--- src/rtl/conv_feeder.sv ---
// conv_feeder
//   Loads KernelSize weight words from the weight memory, then streams a
//   row_in x col_in image from the data memory in raster order (column
//   fastest). Both memories have a one-cycle read latency. Each output word
//   is presented in the cycle after its address is issued.
//
// Optional feature:
//   CONV_FEEDER_PAUSE_EN - adds input 'pause'. While pause is high, no new
//   address is issued and no counter advances. A read already in flight
//   still produces its output word.
//
// Ports:
//   Clk, Rst              clock (rising edge), asynchronous active-high reset
//   start                 one-cycle request, honoured only in IDLE
//   row_in, col_in        image size, latched on an accepted start
//   w_addr / w_rdata      weight memory read port
//   d_addr / d_rdata      data memory read port
//   weight_out/_valid     weight word stream
//   data_out/_valid       data word stream
//   row_count, col_count  position of data_out
//   busy, done            busy while an operation runs; done pulses at the end
//
// State  | meaning
// IDLE   | waiting for start
// LOAD_W | issuing weight addresses 0..KernelSize-1
// STREAM | issuing data addresses 0..row*col-1
// DONE   | last read in flight; next cycle pulses done and returns to IDLE
module conv_feeder #(
    parameter int DataWidth   = 32,
    parameter int InputDim    = 4,
    parameter int KernelSize  = 9,
    parameter int MaxRowWidth = 9,
    parameter int MaxColWidth = 9,
    parameter int AddrWidth   = 18
) (
    input  logic                          Clk,
    input  logic                          Rst,
    input  logic                          start,
    input  logic [MaxRowWidth-1:0]        row_in,
    input  logic [MaxColWidth-1:0]        col_in,
`ifdef CONV_FEEDER_PAUSE_EN
    input  logic                          pause,
`endif
    output logic [AddrWidth-1:0]          w_addr,
    input  logic [InputDim*DataWidth-1:0] w_rdata,
    output logic [AddrWidth-1:0]          d_addr,
    input  logic [InputDim*DataWidth-1:0] d_rdata,
    output logic [InputDim*DataWidth-1:0] weight_out,
    output logic                          weight_valid,
    output logic [InputDim*DataWidth-1:0] data_out,
    output logic                          data_valid,
    output logic [MaxColWidth-1:0]        col_count,
    output logic [MaxRowWidth-1:0]        row_count,
    output logic                          busy,
    output logic                          done
);

    localparam int WordWidth = InputDim * DataWidth;

    localparam logic [1:0] IDLE   = 2'd0;
    localparam logic [1:0] LOAD_W = 2'd1;
    localparam logic [1:0] STREAM = 2'd2;
    localparam logic [1:0] DONE   = 2'd3;

    localparam logic [AddrWidth-1:0]   WLast   = AddrWidth'(KernelSize - 1);
    localparam logic [AddrWidth-1:0]   AddrOne = 1;
    localparam logic [MaxRowWidth-1:0] RowOne  = 1;
    localparam logic [MaxColWidth-1:0] ColOne  = 1;

    logic [1:0]             state;
    logic [AddrWidth-1:0]   addr;
    logic [MaxRowWidth-1:0] row_lat;
    logic [MaxRowWidth-1:0] row_iss;
    logic [MaxColWidth-1:0] col_lat;
    logic [MaxColWidth-1:0] col_iss;
    logic                   w_pend;
    logic                   d_pend;
    logic [WordWidth-1:0]   weight_hold;
    logic [WordWidth-1:0]   data_hold;
    logic                   advance;
    logic                   issue_w;
    logic                   issue_d;
    logic                   last_w;
    logic                   col_wrap;
    logic                   last_d;
    logic                   empty;

`ifdef CONV_FEEDER_PAUSE_EN
    assign advance = ~pause;
`else
    assign advance = 1'b1;
`endif

    assign issue_w  = (state == LOAD_W) && advance;
    assign issue_d  = (state == STREAM) && advance;
    assign last_w   = (addr == WLast);
    assign col_wrap = (col_iss == col_lat - ColOne);
    assign last_d   = col_wrap && (row_iss == row_lat - RowOne);
    assign empty    = (row_lat == '0) || (col_lat == '0);

    // Addresses are driven only while their phase is active so the idle bus
    // reads as zero, including immediately on reset.
    assign w_addr = (state == LOAD_W) ? addr : '0;
    assign d_addr = (state == STREAM) ? addr : '0;

    assign weight_valid = w_pend;
    assign data_valid   = d_pend;

    // The read data arrives in the valid cycle itself; outside valid cycles
    // the last captured word is replayed.
    assign weight_out = w_pend ? w_rdata : weight_hold;
    assign data_out   = d_pend ? d_rdata : data_hold;

    always_ff @(posedge Clk or posedge Rst) begin
        if (Rst) begin
            state       <= IDLE;
            addr        <= '0;
            row_lat     <= '0;
            row_iss     <= '0;
            col_lat     <= '0;
            col_iss     <= '0;
            w_pend      <= 1'b0;
            d_pend      <= 1'b0;
            weight_hold <= '0;
            data_hold   <= '0;
            col_count   <= '0;
            row_count   <= '0;
            busy        <= 1'b0;
            done        <= 1'b0;
        end else begin
            w_pend <= issue_w;
            d_pend <= issue_d;
            done   <= 1'b0;
            if (w_pend) weight_hold <= w_rdata;
            if (d_pend) data_hold <= d_rdata;

            case (state)
                IDLE: begin
                    if (start) begin
                        row_lat <= row_in;
                        col_lat <= col_in;
                        addr    <= '0;
                        row_iss <= '0;
                        col_iss <= '0;
                        busy    <= 1'b1;
                        state   <= LOAD_W;
                    end
                end
                LOAD_W: begin
                    if (advance) begin
                        if (last_w) begin
                            addr  <= '0;
                            state <= empty ? DONE : STREAM;
                        end else begin
                            addr <= addr + AddrOne;
                        end
                    end
                end
                STREAM: begin
                    if (advance) begin
                        // Counts travel with the read so they line up with data_out.
                        col_count <= col_iss;
                        row_count <= row_iss;
                        addr      <= addr + AddrOne;
                        if (col_wrap) begin
                            col_iss <= '0;
                            row_iss <= row_iss + RowOne;
                        end else begin
                            col_iss <= col_iss + ColOne;
                        end
                        if (last_d) state <= DONE;
                    end
                end
                DONE: begin
                    state <= IDLE;
                    busy  <= 1'b0;
                    done  <= 1'b1;
                end
                default: state <= IDLE;
            endcase
        end
    end

endmodule

--- config.mk ---
export PLATFORM = ihp-sg13g2
export DESIGN_NAME = conv_feeder
export DESIGN_NICKNAME = d
export VERILOG_FILES = /design/src/rtl/conv_feeder.sv
export SDC_FILE = /design/constraint.sdc
export NUM_CORES = 1
export LEC_CHECK = 0
export ABC_AREA = 1
export BUFFER_PORTS_ARGS = -buffer_cell sg13g2_buf_4
export CELL_PAD_IN_SITES_DETAIL_PLACEMENT = 0
export CELL_PAD_IN_SITES_GLOBAL_PLACEMENT = 1
export CORE_MARGIN = 30
export CORE_UTILIZATION = 43
export CTS_CLUSTER_SIZE = 8
export DETAILED_ROUTE_END_ITERATION = 10
export GPL_TIMING_DRIVEN = 1
export PLACE_DENSITY_LB_ADDON = 0.05
export SYNTH_ARGS = -nofsm -noshare
export SYNTH_HDL_FRONTEND = slang
export SYNTH_SLANG_ARGS = --single-unit
--- constraint.sdc ---
create_clock -name Clk -period 12.7 [get_ports Clk]
set_input_delay 1.27 -clock Clk [delete_from_list [all_inputs] [get_ports Clk]]
set_output_delay 1.27 -clock Clk [all_outputs]
set_load 0.01 [all_outputs]
==> results of run 1 <==
-- power by group --
part	internal, mW	switching, mW	total [mW]
clock	0.598	0.307	0.907
sequential	2.08	0.0948	2.17
combinational	0.873	0.740	1.61
total	3.55	1.14	4.69
-- flip-flops by register name, summed over array words and instances, names as in the netlist, 2 cells and up --
signal,count
data_hold,128
row_iss,9
row_count,9
addr,18
state,2
row_lat,9
col_count,9
col_iss,9
weight_hold,128
col_lat,9
-- cells in the mapped netlist, drive strengths merged --
library cell    n  area [sq um]
o21ai          21           191
nand2b          2          18.1
nor3           28           261
or2             1          9.07
nor4            2          21.8
and2            2          18.1
nor2b           1          9.07
a21oi          44           399
nand2          89           664
mux2          262          4750
and3            1          12.7
nand3b          3          38.1
nor2          124           918
inv            73           399
buf            46           385
dfrbpq        334         16400
nand3          22           200
nand4           5          54.4
a21o            2          25.4
xnor2          12           174
-- layout by cell type (no fill, tap or decap), types with 9 or more instances in the layout --
cell / n
dfrbpq_1: 334
o21ai_1: 21
buf_16: 48
xnor2_1: 12
buf_8: 9
nor2_1: 119
nand3_1: 22
buf_1: 113
nand2_1: 84
buf_4: 590
nor3_1: 27
inv_1: 72
a21oi_1: 44
mux2_1: 262
-- routing by layer --
layer / part of all wire (%) / global-route usage [%]
Metal4: 0.76 / 0
Metal3: 47 / 17.5
Metal5: 0 / 0
Metal2: 52 / 24.4
-- worst min path at each step --
| stage | startpoint | slack (ns) | endpoint |
|---|---|---|---|
| global route | row_count[3] | 0.31 | row_count[3] |
| global placement | row_count[0] | 0.29 | row_count[0] |
| CTS | row_iss[5] | 0.31 | row_iss[5] |
| floorplan | addr[13] | 0.28 | addr[13] |
| detailed placement | row_iss[5] | 0.30 | row_iss[5] |
| finish | row_iss[5] | 0.30 | row_iss[5] |
-- worst register-to-register path: cells and delay by family, from the launching register on --
family,cells,stage delay (ns)
buffers and inverters,2,0.28
and+or+nand+nor,8,0.94
AOI/OAI and AO/OA,1,0.11
DFF,1,0.22
xor gates and xnor gates,1,0.10
-- final cells by class --
class,instances,area (sq um)
clock inverters,1,7.26
inverters,73,399
multi-input cells,621,7770
repair buffers,703,9380
fillers,2670,20800
flip-flops and latches,334,16400
clock buffers,57,2390
-- through the flow --
stage,worst slack (ns),area [sq um],cells
after detailed placement,9.74,33900,1731
after global placement,9.74,33900,1731
after CTS,9.37,36300,1789
after floorplan,5.60,24900,1074
final,9.43,36300,1789
after global routing,9.24,36300,1789
-- cells by family after synthesis --
logic type | after synthesis | synth area share [%]
buffers and inverters | 119 | 3.15
XOR/XNOR | 12 | 0.699
AO/OA/AOI/OAI | 67 | 2.47
flip-flops | 334 | 65.7
multiplexers | 262 | 19.1
AND/OR/NAND/NOR | 280 | 8.93
==> results.sh, run 1 <==
export IMPL_fin_crit_sh_pct=25.7
export IMPL_ys_ff_latch=334
export IMPL_rsz0062_at_grt="no"
export IMPL_first_pass_iters=4
export IMPL_clk_path_buf_depth=3
export IMPL_holdWs_ns=0.302
export IMPL_outcome="finished, final reports clean"
export IMPL_ys_warn_count=1
export IMPL_fp_dieArea_sq_mm=0.0904
export IMPL_startpoint="weight_valid"
export IMPL_crit_buf_inv=6
export IMPL_gp_congestion=0.639
export IMPL_worst_pin_slew_ns=0.273
export IMPL_drv_fanout=0
export IMPL_hold_path_class="reg2reg"
export IMPL_worst_setup_path_end_kind="primary output"
export IMPL_clk_pin_slew_worst_paths_ns=0.03
export IMPL_dp_final_hpwl_mm=63.7
export IMPL_cp_top_family="buffers and inverters"
export IMPL_port_buffers=590
export IMPL_die_y_microns=301
export IMPL_fmax_ghz=0.306
export IMPL_wl_metal2_mm=38.4
export IMPL_cp_arrival_ns=2.00
export IMPL_peakVddDrop_v=0.00203
export IMPL_endpoint="weight_out[10]"
export IMPL_worst_path_stages=7
export IMPL_overflow=0
export IMPL_grt_max_degree=9
export IMPL_worstPathRequired_ns=11.43
export IMPL_synth_area_sq_mm=0.0249
export IMPL_cp_slowest_cell="buf_1"
export IMPL_wl_per_cell_microns=41.4
export IMPL_cts_root_buf="buf_8"
export IMPL_synth_cell_types=26
export IMPL_whs_path_depth=2
export IMPL_cts_buffers=51
export IMPL_setup_violations=0
export IMPL_hold_violations=0
export IMPL_htreeDepth=3
export IMPL_drive_gt1_share_pct=36.9
export IMPL_grt_use_total_pct=10.3
export IMPL_first_global_vias=11200
export IMPL_cpMostUsedCell="buf_1"
export IMPL_core_sq_mm=0.0572
export IMPL_setup_tns_ns=0
export IMPL_p_leak_nw=1650
export IMPL_vias_per_cell=5.74
export IMPL_rows=63
export IMPL_start_kind="flip-flop"
export IMPL_finalCriticalPeriod_ns=3.27
export IMPL_utilization_pct=63.5
export IMPL_cts_setup_buffers=0
export IMPL_die_w_microns=301
export IMPL_diodes=0
export IMPL_cap_violations=0
export IMPL_vias=10300
export IMPL_pin_count=591
export IMPL_initial_utilization_pct=43.6
export IMPL_avgSynthCellArea_sq_um=23.2
export IMPL_regToRegEndpoint="row_iss[8]"
export IMPL_clock_latency_ns=0.33
export IMPL_cpPeakStageDelay_ns=0.26
export IMPL_tap_cells=0
export IMPL_syn_nets=1351
export IMPL_post_cts_resized=0
export IMPL_reg2reg_from="col_lat[0]"
export IMPL_reg2reg_slack_ns=10.90
export IMPL_detail_route_iter0_violations=409
export IMPL_final_antenna_net_count=0
export IMPL_antenna_found_initial=0
export IMPL_critPathMaxFanout=8
export IMPL_cts_tree="done"
export IMPL_worstSetupPathType="reg2out"
export IMPL_clock_skew_ns=0.00726
export IMPL_report_final_slew_viol_count=0
export IMPL_remaining_drc_errors=0
export IMPL_hold_buffers=0
export IMPL_r2r_cells=12
export IMPL_cts_sinks=334
export IMPL_worstPathCellList="buf_1 -> buf_1 -> buf_1 -> buf_1 -> buf_1 -> mux2_1 -> buf_4"
export IMPL_route_metal4_wl_microns=563
export IMPL_powerDensity_mw_per_mm2=129
export IMPL_syn_to_final_growth_pct=45.7
export IMPL_wl_mm=74.0
export IMPL_timing_slew_headroom_pct=89.1
export IMPL_routed_wl_metal3_mm=35.0
export IMPL_power_total_mw=4.69
export IMPL_grt_first_pass_wirelength_mm=101
export IMPL_nets=2061
export IMPL_synthCells=1074
export IMPL_ys_seq_area_share_pct=65.7
Power figures use the tool's default switching activity.
==> run 2, diff against run 1 <==
--- a/config.mk
+++ b/config.mk
@@ -5,12 +5,12 @@
 export SDC_FILE = /design/constraint.sdc
 export NUM_CORES = 1
 export LEC_CHECK = 0
-export ABC_AREA = 1
+export ABC_AREA = 0
 export BUFFER_PORTS_ARGS = -buffer_cell sg13g2_buf_4
 export CELL_PAD_IN_SITES_DETAIL_PLACEMENT = 0
 export CELL_PAD_IN_SITES_GLOBAL_PLACEMENT = 1
 export CORE_MARGIN = 30
-export CORE_UTILIZATION = 43
+export CORE_UTILIZATION = 36
 export CTS_CLUSTER_SIZE = 8
 export DETAILED_ROUTE_END_ITERATION = 10
 export GPL_TIMING_DRIVEN = 1
==> constraint.sdc (replaced) <==
create_clock -name Clk -period 2.83 [get_ports Clk]
set_input_delay 0.283 -clock Clk [delete_from_list [all_inputs] [get_ports Clk]]
set_output_delay 0.283 -clock Clk [all_outputs]
set_load 0.01 [all_outputs]
==> results.sh, run 2 <==
export IMPL_outcome="finished, final reports clean"
export IMPL_synth_top_area_share_pct=64.8
export IMPL_hold_path_class="in2reg"
export IMPL_wl_per_cell_microns=43.2
export IMPL_worstSetupPathType="reg2out"
export IMPL_peakVddDrop_v=0.00450
export IMPL_detail_route_iter0_violations=446
export IMPL_synth_area_sq_mm=0.0253
export IMPL_rows=70
export IMPL_cts_root_buf="buf_8"
export IMPL_worst_pin_slew_ns=0.377
export IMPL_ys_seq_area_share_pct=64.8
export IMPL_grt_max_degree=9
export IMPL_vias=10100
export IMPL_clock_skew_ns=0.0141
export IMPL_final_common_cell="buf_4"
export IMPL_final_area_sq_mm=0.0366
export IMPL_hold_violations=0
export IMPL_grt_first_pass_wirelength_mm=102
export IMPL_cpMostUsedCell="buf_1"
export IMPL_layout_common_cells="buf_4, dfrbpq_1, mux2_1"
export IMPL_ys_warn_count=1
export IMPL_antenna_found_initial=0
export IMPL_hold_buffers=0
export IMPL_ys_flop_type="dfrbpq_1"
export IMPL_fp_dieArea_sq_mm=0.106
export IMPL_fmax_ghz=0.531
export IMPL_setup_violations=0
export IMPL_cts_setup_buffers=0
export IMPL_cp_arrival_ns=1.60
export IMPL_num_fill_cells=3701
export IMPL_die_y_microns=325
export IMPL_crit_buf_inv=4
export IMPL_cts_sinks=334
export IMPL_yosysMostFrequentCell="dfrbpq_1"
export IMPL_pin_count=591
export IMPL_cts_buffers=51
export IMPL_critPathMaxFanout=8
export IMPL_syn_nets=1290
export IMPL_first_global_vias=10900
export IMPL_cp_slowest_cell="dfrbpq_1"
export IMPL_rsz0062_at_grt="no"
export IMPL_avgSynthCellArea_sq_um=24.9
export IMPL_p_leak_nw=2430
export IMPL_finalCriticalPeriod_ns=1.88
export IMPL_synth_cell_types=30
export IMPL_first_pass_iters=4
export IMPL_worstPathCellList="buf_2 -> buf_1 -> buf_1 -> mux2_1 -> buf_4"
export IMPL_cpPeakStageDelay_ns=0.31
export IMPL_synthTopCellsByCount="dfrbpq_1, mux2_1, buf_1"
export IMPL_fin_ws_ns=0.947
export IMPL_reg_largest_list="data_hold (128), weight_hold (128), addr (18)"
export IMPL_holdWs_ns=0.120
export IMPL_wl_mm=74.0
export IMPL_powerDensity_mw_per_mm2=308
export IMPL_die_w_microns=325
export IMPL_drive_gt1_share_pct=38.3
export IMPL_diodes=0
export IMPL_nets=1984
export IMPL_worst_setup_path_end_kind="primary output"
export IMPL_start_kind="flip-flop"
export IMPL_htreeDepth=3
export IMPL_vias_per_cell=5.88
export IMPL_placedCellCount=1654
export IMPL_synth_area_leaders="dfrbpq_1, mux2_1, buf_1"
export IMPL_post_cts_resized=0
export IMPL_syn_to_final_growth_pct=44.7
export IMPL_ys_ff_latch=334
export IMPL_synth_area_mux_share_pct=21.4
export IMPL_stdcell_count=1712
export IMPL_remaining_drc_errors=0
export IMPL_clk_pin_slew_worst_paths_ns=0.03
export IMPL_timing_slew_headroom_pct=84.9
export IMPL_cap_violations=0
export IMPL_drv_fanout=0
export IMPL_cp_top_family="buffers and inverters"
export IMPL_tap_cells=0
export IMPL_gp_congestion=0.622
export IMPL_synth_comb_area_leader="multiplexers"
export IMPL_cts_tree="done"
export IMPL_clock_latency_ns=0.33
export IMPL_synth_largest_area_cell="dfrbpq_1"
export IMPL_synthXorXnorAreaFrac_pct=1.78
export IMPL_dpl_cell_area_sq_mm=0.0342
export IMPL_synth_compound_area_share_pct=1.82
export IMPL_grt_use_total_pct=8.92
export IMPL_dp_final_hpwl_mm=62.6
export IMPL_report_final_slew_viol_count=0
export IMPL_pre_cts_ws_ns=1.20
export IMPL_final_antenna_net_count=0
export IMPL_synthCells=1013
export IMPL_clk_path_buf_depth=3
export IMPL_worstPathRequired_ns=2.55
export IMPL_core_sq_mm=0.0700
export IMPL_fin_crit_sh_pct=66.6
export IMPL_setup_tns_ns=0
export IMPL_overflow=0
export IMPL_port_buffers=590
export IMPL_initial_utilization_pct=36.1
export IMPL_synth_simple_gate_area_share_pct=7.59
## run 2: changes by cell type in the layout (fill, tap and decap cells not counted), moves of 25 or more
cell	change
nor2_1	-66
nand2_1	-57
inv_1	-50
mux2_1	+36
a21oi_1	-32
and2_1	+25
## run 2: final cells by class
| type | instances | area [sq um] | share of cell area, % |
|---|---|---|---|
| Clock buffer | 57 | 2390 | 6.53 |
| Clock inverter | 1 | 7.26 | 0.0198 |
| Inverter | 23 | 131 | 0.357 |
| Multi-Input combinational cell | 587 | 8240 | 22.5 |
| Sequential cell | 334 | 16400 | 44.7 |
| Timing Repair Buffer | 710 | 9440 | 25.8 |
## run 2: where the power goes
group          switching (mW)  internal (mW)
Combinational           0.274          0.386
Sequential             0.0447           6.45
Clock                    1.42           2.68
## run 2: cell families (layout without fill, tap and decap cells)
group / count (synthesis) / in the layout
flops: 334 / 334
mux: 298 / 298
simple gates: 213 / 213
buf+inv: 92 / 791
compound gates: 45 / 45
xor+xnor: 31 / 31
## run 2: layer usage
metal | vias up | part of all wire, % | GRT usage, % | wire length, microns
Metal5 | - | 0 | 0 | 0
Metal4 | 0 | 1.1 | 0 | 783
Metal3 | 69 | 44 | 14.2 | 32900
Metal2 | 4797 | 55 | 22.3 | 40300
Metal1 | 5200 | - | - | -
## run 2: path summary, 6_finish.rpt
kind / startpoint / to / slack, ns / cells after the start
worst max register to register: col_lat[1] / row_iss[8] / 1.20 / 6
worst min-delay path: col_in[0] / col_lat[0] / 0.12 / 3
min in group asynchronous: Rst / weight_hold[3] / 0.33 / 3
worst min register to register: row_count[5] / row_count[5] / 0.29 / 2
worst max-delay path: data_valid / data_out[4] / 0.95 / 5
max in group asynchronous: Rst / data_hold[7] / 1.67 / 6
## run 2: metrics by stage
| step | power (mW) | util (%) |
|---|---|---|
| CTS | 11.3 | 52.3 |
| global placement | 7.21 | 48.8 |
| global route | 11.5 | 52.3 |
| detailed placement | 7.21 | 48.8 |
| floorplan | 6.77 | - |
| finish | 11.3 | 52.3 |
## run 2: tightest hold or removal path, delay by kind of cell
kind            cells  cell delay, ns
compound gates      1            0.04
simple gates        1            0.03
buf+inv             1            0.06
==> run 3, diff against run 2 <==
--- a/config.mk
+++ b/config.mk
@@ -10,7 +10,7 @@
 export CELL_PAD_IN_SITES_DETAIL_PLACEMENT = 0
 export CELL_PAD_IN_SITES_GLOBAL_PLACEMENT = 1
 export CORE_MARGIN = 30
-export CORE_UTILIZATION = 36
+export CORE_UTILIZATION = 40
 export CTS_CLUSTER_SIZE = 8
 export DETAILED_ROUTE_END_ITERATION = 10
 export GPL_TIMING_DRIVEN = 1
==> constraint.sdc (replaced) <==
create_clock -name Clk -period 2 [get_ports Clk]
set_input_delay 0.2 -clock Clk [delete_from_list [all_inputs] [get_ports Clk]]
set_output_delay 0.2 -clock Clk [all_outputs]
set_load 0.01 [all_outputs]
==> results.sh, run 3 (same netlist as run 2, synthesis figures left out) <==
export IMPL_remaining_drc_errors=0
export IMPL_finalCriticalPeriod_ns=1.70
export IMPL_clk_path_buf_depth=3
export IMPL_rsz0062_at_grt="no"
export IMPL_final_common_cell="buf_4"
export IMPL_placedCellCount=1668
export IMPL_pin_count=591
export IMPL_fp_dieArea_sq_mm=0.0969
export IMPL_vias_per_cell=5.88
export IMPL_route_metal4_wl_microns=597
export IMPL_cap_violations=0
export IMPL_timing_slew_headroom_pct=85.4
export IMPL_grt_use_total_pct=9.61
export IMPL_hp_start="col_in[0]"
export IMPL_utilization_pct=58.6
export IMPL_drv_fanout=0
export IMPL_initial_utilization_pct=40.3
export IMPL_outcome="finished, final reports clean"
export IMPL_first_pass_iters=4
export IMPL_fin_crit_sh_pct=85.1
export IMPL_hold_path_class="in2reg"
export IMPL_hold_buffers=0
export IMPL_cpMostUsedCell="buf_1"
export IMPL_cts_tree="done"
export IMPL_p_leak_nw=1970
export IMPL_cts_buffers=51
export IMPL_worstPathRequired_ns=1.80
export IMPL_core_sq_mm=0.0626
export IMPL_dp_final_hpwl_mm=62.2
export IMPL_layout_common_cells="buf_4, dfrbpq_1, mux2_1"
export IMPL_regToRegEndpoint="row_iss[8]"
export IMPL_die_w_microns=311
export IMPL_clock_skew_ns=0.00780
export IMPL_grt_max_degree=9
export IMPL_detail_route_iter0_violations=442
export IMPL_routed_wl_metal3_mm=33.0
export IMPL_whs_path_depth=3
export IMPL_antenna_found_initial=0
export IMPL_num_fill_cells=3090
export IMPL_critPathMaxFanout=8
export IMPL_wl_mm=73.1
export IMPL_vias=10100
export IMPL_setup_violations=0
export IMPL_worst_setup_path_end_kind="primary output"
export IMPL_hold_end="col_lat[0]"
export IMPL_start_kind="flip-flop"
export IMPL_diodes=0
export IMPL_pre_cts_ws_ns=0.355
export IMPL_final_area_sq_mm=0.0367
export IMPL_nets=1998
export IMPL_syn_to_final_growth_pct=45.2
export IMPL_wl_metal2_mm=39.5
export IMPL_report_final_slew_viol_count=0
export IMPL_fin_ws_ns=0.299
export IMPL_port_buffers=590
export IMPL_first_global_vias=11200
export IMPL_htreeDepth=3
export IMPL_cp_arrival_ns=1.50
export IMPL_die_y_microns=311
export IMPL_holdWs_ns=0.0507
export IMPL_fmax_ghz=0.588
export IMPL_cts_root_buf="buf_8"
export IMPL_worstPathCellList="buf_1 -> buf_1 -> mux2_1 -> buf_4"
export IMPL_final_antenna_net_count=0
export IMPL_post_cts_resized=0
export IMPL_reg2reg_slack_ns=0.33
export IMPL_setup_tns_ns=0
export IMPL_r2r_cells=6
export IMPL_cts_setup_buffers=0
export IMPL_peakVddDrop_v=0.00903
export IMPL_reg_largest_list="data_hold (128), weight_hold (128), addr (18)"
export IMPL_powerDensity_mw_per_mm2=433
export IMPL_wl_per_cell_microns=42.3
export IMPL_hold_violations=0
export IMPL_cpPeakStageDelay_ns=0.32
export IMPL_overflow=0
export IMPL_reg2reg_from="col_lat[2]"
export IMPL_dpl_cell_area_sq_mm=0.0343
export IMPL_rows=66
export IMPL_cts_sinks=334
export IMPL_clk_pin_slew_worst_paths_ns=0.03
export IMPL_clock_latency_ns=0.32
export IMPL_gp_congestion=0.623
export IMPL_grt_first_pass_wirelength_mm=102
export IMPL_drive_gt1_share_pct=38.4
export IMPL_stdcell_count=1726
export IMPL_tap_cells=0
export IMPL_worst_pin_slew_ns=0.365
export IMPL_cp_slowest_cell="dfrbpq_1"
export IMPL_power_total_mw=15.9
export IMPL_worstSetupPathType="reg2out"
==> run 3: worst max path at each step <==
stage / startpoint / end
after detailed placement: col_lat[2] / row_iss[8]
after CTS: data_valid / data_out[24]
after global placement: col_lat[2] / row_iss[8]
after floorplan: Rst / addr[0]
final: data_valid / data_out[24]
after global routing: data_valid / data_out[58]
==> run 3: final cells by class <==
type / instances / area [sq um] / area share, %
multi-input cells: 587 / 8240 / 22.4
clock buffers: 57 / 2390 / 6.51
inverters: 23 / 131 / 0.356
flip-flops and latches: 334 / 16400 / 44.6
clock inverters: 1 / 7.26 / 0.0198
repair buffers: 724 / 9570 / 26.1
==> run 3: layer usage <==
layer | GRT usage [%] | share of wire [%]
Metal5 | 0 | 0.0096
Metal4 | 0 | 0.82
Metal3 | 15.7 | 45
Metal2 | 23.5 | 54
==> run 3: where the power goes <==
group / internal, mW / switching (mW)
Combinational: 0.550 / 0.384
Clock: 3.80 / 1.97
Sequential: 9.13 / 0.0640
==> run 3: critical path, delay by kind of cell, from the launching register on <==
kind,cells,cell delay (ns)
buffers and inverters,3,0.63
muxes,1,0.23
DFF,1,0.32
